[src/rtl/div_mod_pipe.sv]
// div_mod_pipe: fully pipelined signed divider returning quotient and remainder
// together, one division per cycle, with truncated/floored rounding, divide-by-zero
// and overflow flags, and a valid/ready handshake. A stall freezes the whole pipe.
module div_mod_pipe #(
  parameter  int DIVIDEND_W = 32,
  parameter  int DIVISOR_W  = 16,
  localparam int Q_W        = DIVIDEND_W - DIVISOR_W + 1,
  localparam int LAT        = Q_W + 2
) (
  input  logic                  clk,
  input  logic                  reset,
  input  logic                  in_valid,
  output logic                  in_ready,
  input  logic [DIVIDEND_W-1:0] dividend,
  input  logic [DIVISOR_W-1:0]  divisor,
  input  logic [1:0]            mode,
  output logic                  out_valid,
  input  logic                  out_ready,
  output logic [Q_W-1:0]        quotient,
  output logic [DIVISOR_W-1:0]  remainder,
  output logic [Q_W-1:0]        final_output,
  output logic                  div_by_zero,
  output logic                  overflow
);

  // One restoring stage per quotient bit; LAT also counts the sign and output stages.
  localparam int DIV_STAGES = LAT - 2;
  // Partial remainders need one bit more than the dividend so that the magnitude
  // of the most negative dividend and |divisor| << Q_W both fit.
  localparam int RW = DIVIDEND_W + 1;

  localparam logic [Q_W-1:0]          Q_MIN   = {1'b1, {(Q_W-1){1'b0}}};
  localparam logic [Q_W-1:0]          Q_MAX   = {1'b0, {(Q_W-1){1'b1}}};
  localparam logic [Q_W-1:0]          Q_LSB   = {{(Q_W-1){1'b0}}, 1'b1};
  localparam logic signed [Q_W+1:0]   Q_ONE   = {{(Q_W+1){1'b0}}, 1'b1};

  typedef struct packed {
    logic                 valid;
    logic                 neg;
    logic                 dnd_neg;
    logic [DIVISOR_W-1:0] divisor;
    logic [1:0]           mode;
    logic                 dz;
    logic                 ovf;
  } meta_t;

  meta_t                meta    [DIV_STAGES+1];
  logic [RW-1:0]        rem     [DIV_STAGES+1];
  logic [Q_W-1:0]       quo     [DIV_STAGES+1];
  logic [DIVISOR_W-1:0] dvs     [DIV_STAGES];
  logic [RW-1:0]        trial   [DIV_STAGES];
  logic [RW-1:0]        rem_nxt [DIV_STAGES];
  logic [Q_W-1:0]       quo_nxt [DIV_STAGES];

  logic [DIVIDEND_W-1:0] dnd_abs;
  logic [DIVISOR_W-1:0]  dvs_abs;
  logic                  pre_ovf;

  meta_t                 sg_meta;
  logic signed [Q_W+1:0] sg_q;
  logic signed [RW-1:0]  sg_r;

  logic                  fix;
  logic signed [Q_W+1:0] q_fix;
  logic signed [RW-1:0]  r_fix;
  logic                  q_bad;
  logic [Q_W-1:0]        res_q;
  logic [DIVISOR_W-1:0]  res_r;
  logic [Q_W-1:0]        res_f;
  logic                  res_dz;
  logic                  res_ovf;

  assign in_ready = !(out_valid && !out_ready);

  // Operand magnitudes and the early overflow test for quotients of Q_W+1 bits or more.
  always_comb begin
    dnd_abs = dividend[DIVIDEND_W-1] ? -dividend : dividend;
    dvs_abs = divisor[DIVISOR_W-1] ? -divisor : divisor;
    pre_ovf = {1'b0, dnd_abs} >= {dvs_abs, {Q_W{1'b0}}};
  end

  // Each restoring stage tries to subtract the divisor aligned to its quotient bit.
  always_comb begin
    for (int j = 0; j < DIV_STAGES; j++) begin
      trial[j] = RW'(dvs[j]) << (Q_W - 1 - j);
      if (rem[j] >= trial[j]) begin
        rem_nxt[j] = rem[j] - trial[j];
        quo_nxt[j] = quo[j] | (Q_LSB << (Q_W - 1 - j));
      end else begin
        rem_nxt[j] = rem[j];
        quo_nxt[j] = quo[j];
      end
    end
  end

  // Floored correction, range check, saturation and the mode-selected result view.
  always_comb begin
    fix     = sg_meta.mode[1] && (sg_r != '0) &&
              (sg_meta.dnd_neg != sg_meta.divisor[DIVISOR_W-1]);
    q_fix   = fix ? (sg_q - Q_ONE) : sg_q;
    r_fix   = fix ? (sg_r + RW'($signed(sg_meta.divisor))) : sg_r;
    q_bad   = (q_fix[Q_W+1:Q_W-1] != 3'b000) && (q_fix[Q_W+1:Q_W-1] != 3'b111);
    res_q   = q_fix[Q_W-1:0];
    res_r   = DIVISOR_W'(r_fix);
    res_dz  = 1'b0;
    res_ovf = sg_meta.ovf || q_bad;
    if (sg_meta.dz) begin
      res_q   = '0;
      res_r   = '0;
      res_dz  = 1'b1;
      res_ovf = 1'b0;
    end else if (res_ovf) begin
      res_q = sg_meta.neg ? Q_MIN : Q_MAX;
      res_r = '0;
    end
    res_f = sg_meta.mode[0] ? res_q : Q_W'($signed(res_r));
    if (!sg_meta.valid) begin
      res_q   = '0;
      res_r   = '0;
      res_f   = '0;
      res_dz  = 1'b0;
      res_ovf = 1'b0;
    end
  end

  // Whole pipeline advances together when the output is not stalled.
  always_ff @(posedge clk) begin
    if (reset) begin
      for (int j = 0; j <= DIV_STAGES; j++) meta[j].valid <= 1'b0;
      sg_meta.valid <= 1'b0;
      out_valid     <= 1'b0;
      quotient      <= '0;
      remainder     <= '0;
      final_output  <= '0;
      div_by_zero   <= 1'b0;
      overflow      <= 1'b0;
    end else if (in_ready) begin
      meta[0] <= '{valid:   in_valid,
                   neg:     dividend[DIVIDEND_W-1] ^ divisor[DIVISOR_W-1],
                   dnd_neg: dividend[DIVIDEND_W-1],
                   divisor: divisor,
                   mode:    mode,
                   dz:      (divisor == '0),
                   ovf:     pre_ovf};
      rem[0] <= {1'b0, dnd_abs};
      quo[0] <= '0;
      dvs[0] <= dvs_abs;
      for (int j = 0; j < DIV_STAGES; j++) begin
        meta[j+1] <= meta[j];
        rem[j+1]  <= rem_nxt[j];
        quo[j+1]  <= quo_nxt[j];
      end
      for (int j = 0; j < DIV_STAGES - 1; j++) dvs[j+1] <= dvs[j];
      sg_meta <= meta[DIV_STAGES];
      sg_q    <= meta[DIV_STAGES].neg ? -$signed({2'b00, quo[DIV_STAGES]})
                                      :  $signed({2'b00, quo[DIV_STAGES]});
      sg_r    <= meta[DIV_STAGES].dnd_neg ? -$signed(rem[DIV_STAGES])
                                          :  $signed(rem[DIV_STAGES]);
      out_valid    <= sg_meta.valid;
      quotient     <= res_q;
      remainder    <= res_r;
      final_output <= res_f;
      div_by_zero  <= res_dz;
      overflow     <= res_ovf;
    end
  end

endmodule

[config.mk]
export PLATFORM = ihp-sg13g2
export DESIGN_NAME = div_mod_pipe
export DESIGN_NICKNAME = d
export VERILOG_FILES = /design/src/rtl/div_mod_pipe.sv
export SDC_FILE = /design/constraint.sdc
export NUM_CORES = 2
export LEC_CHECK = 0
export BUFFER_PORTS_ARGS = -buffer_cell sg13g2_buf_2
export CAP_MARGIN = 0
export CORE_MARGIN = 22
export CORE_UTILIZATION = 35
export DETAILED_ROUTE_END_ITERATION = 16
export PLACE_DENSITY = 0.52
export SYNTH_ARGS = -nofsm -noshare
export SYNTH_HDL_FRONTEND = slang
export SYNTH_SLANG_ARGS = --single-unit
[constraint.sdc]
create_clock -name clk -period 3.99 [get_ports clk]
set_clock_uncertainty 0.15 [all_clocks]
set_input_delay 0.9975 -clock clk [delete_from_list [all_inputs] [get_ports clk]]
set_output_delay 0.9975 -clock clk [all_outputs]
set_load 0.1 [all_outputs]
==> flow_summary.ini <==
[run_status]
status = finished, violations left
violations = max-fanout violations

[global_routing]
grt_usage_pct = 5.78
grt_pass1_vias = 54400
grt_pass1_wl_mm = 347
overflow = 0
grt_start_max_net_pins = 17
grt_antenna_before_repair = 0

[cts]
cts_made_buffers = 242
cts_root_buf = buf_16
insertion_delay_ns = 0.44
path_clk_slew_ns = 0.03
cts-resized-gates = 0
hold_buffers = 0
clockBufferDepth = 4
cts_tree = done
postCtsSetupBuffers = 0
cts.sinks = 1542
htree_levels = 5

[detailed_routing]
ant_nets = 0
avgViaCountPerCell = 5.47
first_iter_violations = 1777
metal2_length_mm = 119
wl_metal3_mm = 94.6
drc_errors = 0
drtPass1Iterations = 5
totalWireLength_mm = 216
wl_metal4_mm = 2.47
wire_per_inst_um = 22.6
vias = 52300

[logic_synthesis]
synthCells = 8247
ys_warn_count = 3
synth.top_cell.area_share_pct = 52.0
yosysSeqAreaShare_pct = 52.0
yosys.cell_types.count = 37
synth_area_leader_cell = dfrbpq_1
yosysMostFrequentCell = dfrbpq_1
synth_flop_cell = dfrbpq_1
synth_area_um2 = 145000
synth.avg_cell_area_um2 = 17.6
ys_top_cells_by_area = dfrbpq_1 (52%), mux2_1 (11%), o21ai_1 (5.8%)
synth_seq_cells = 1542
synth_common_cells = dfrbpq_1 (1542), o21ai_1 (934), nand2_1 (933)

[die]
rows = 170
fp.dieH_um = 688
tap_cells = 0
initial_core_util_pct = 35.1
core_area_um2 = 414000
die_area_um2 = 473000
ioPinCount = 108
die_w_um = 688

[job]
maxCapViolations = 0

[worst_setup_path]
worstSetupEndpointType = flop
crit_type = reg2reg
rrSetupSlack_ns = 0.81
rr_worst_depth = 15
critPathRequiredTime_ns = 4.15
reg2reg_to = rem[5][14]$_DFFE_PP_
crit_path_max_fanout = 8
r2r-start = dvs[0][64]$_DFFE_PP_
worst_ep_arrival_time_ns = 3.34
critPathLaunchType = flop

[layout]
insertedDiodeCount = 0
drive_above_1_share_pct = 4.35
nNetsFinal = 9614
multi_input_area_um2 = 59800
post-route-util_pct = 39.5
seqCellArea_um2 = 75500
area_delta_synth_final_pct = 12.6
nFillCells = 25100

[timing]
rsz0062_at_grt = no
tns_ns = 0
worst_pin_slew_ns = 0.549
period_share_pct = 79.7
fmax_mhz = 314
slew_headroom_pct = 78.1
setup_viol = 0
report.final.slew_viol_count = 0
period_minus_slack_ns = 3.18
drv_fanout = 1
hold_violations = 0

[worst_hold_path]
hold_start = quo[2][16]$_DFFE_PP_
worstHoldPathType = reg2reg
holdPathEnd = quo[2][16]$_DFFE_PP_
min_path_cells = 2

[placement]
gp_congestion = 0.471
io_buffers = 107
dpl.hpwl_mm = 168

[power_and_ir_drop]
leakagePower_nw = 16600
power_density_nw_per_um2 = 357
vdd_drop_max_mv = 12.5
[logic make-up (layout without fill, tap and decap cells)]
family / Yosys count / in the layout / share of synthesized area, %
flip-flops: 1542 / 1542 / 52.0
multiplexers: 855 / 855 / 10.7
other: 1 / 1542 / 0.00500
XOR/XNOR: 689 / 689 / 6.89
AO/OA/AOI/OAI: 1421 / 1421 / 9.48
buffers and inverters: 1308 / 1080 / 6.80
AND/OR/NAND/NOR: 2431 / 2431 / 14.1
[final cells by class]
class | count | area share (%)
Timing Repair Buffer | 572 | 2.74
Sequential cell | 1542 | 46.2
Inverter | 264 | 0.879
Clock buffer | 243 | 6.74
Tie cell | 1542 | 6.85
Multi-Input combinational cell | 5396 | 36.6
Clock inverter | 1 | 0.00444
[critical path, stage by stage, from the launching register on]
cell and delay, ns:
dfrbpq_1 0.18, nor2b_1 0.22, a221oi_1 0.13, a21o_1 0.17, o21ai_1 0.16, nand4_1 0.23
nand4_1 0.10, nand3_1 0.33, a221oi_1 0.25, nor4_2 0.11, o21ai_1 0.21, buf_1 0.26
buf_1 0.21, a21oi_1 0.11, xnor2_1 0.11, o21ai_1 0.09
[layer usage]
metal,share of wire (%),global-route usage [%]
Metal2,55,14.0
Metal3,44,9.50
Metal4,1.1,0.00431
Metal5,0,0
[power by group]
group | switching, mW | internal, mW
sequential | 3.17 | 28.2
clock | 4.61 | 8.86
combinational | 6.59 | 6.91
[how the worst max path moves through the flow]
| stage | startpoint | endpoint | slack (ns) | cells after the start |
|---|---|---|---|---|
| detailed placement | dividend[1] | meta[0][0]$_DFFE_PP_ | 0.37 | 14 |
| global placement | dividend[1] | meta[0][0]$_DFFE_PP_ | 0.34 | 14 |
| floorplan | dividend[1] | meta[0][0]$_DFFE_PP_ | 0.59 | 19 |
| global route | rem[4][12]$_DFFE_PP_ | rem[5][19]$_DFFE_PP_ | 0.46 | 15 |
| finish | dvs[0][64]$_DFFE_PP_ | rem[5][14]$_DFFE_PP_ | 0.81 | 15 |
| CTS | rem[4][12]$_DFFE_PP_ | rem[5][13]$_DFFE_PP_ | 0.76 | 15 |
[state kept, by name, summed over array words and instances (netlist names)]
name / cells
dvs: 272
overflow: 1
sg_q: 18
rem: 593
final_output: 17
sg_r: 33
sg_meta: 23
meta: 397
quotient: 17
out_valid: 1
remainder: 16
quo: 153
div_by_zero: 1
[cell usage in the layout, fill, tap and decap left out, types with 2 or more instances in the layout]
cell type	count
a21o_1	89
a21oi_1	256
a21oi_2	6
a221oi_1	76
a22oi_1	60
and2_1	65
and3_1	17
and4_1	6
buf_1	440
buf_16	243
buf_2	126
buf_8	6
dfrbpq_1	1542
inv_1	264
mux2_1	855
nand2_1	933
nand2_2	4
nand2b_1	249
nand2b_2	7
nand3_1	110
nand3b_1	28
nand4_1	48
nor2_1	453
nor2_2	2
nor2b_1	192
nor3_1	123
nor3_2	4
nor4_1	61
nor4_2	16
o21ai_1	934
or2_1	56
or3_1	30
or4_1	26
tiehi	1542
xnor2_1	469
xor2_1	220
[stage by stage]
| stage | worst slack, ns | cell area (um^2) | hold WS (ns) | power (mW) | std cells |
|---|---|---|---|---|---|
| CTS | 0.757 | 163000 | 0.123 | 58.9 | 9560 |
| finish | 0.810 | 163000 | 0.129 | 58.4 | 9560 |
| global placement | 0.339 | 152000 | 0.122 | 44.9 | 9316 |
| global route | 0.458 | 163000 | 0.133 | 61.6 | 9560 |
| detailed placement | 0.366 | 152000 | 0.126 | 45.3 | 9316 |
| floorplan | 0.588 | 156000 | 0.112 | 43.0 | 9788 |
No activity file was read; power rests on OpenSTA's default activity.
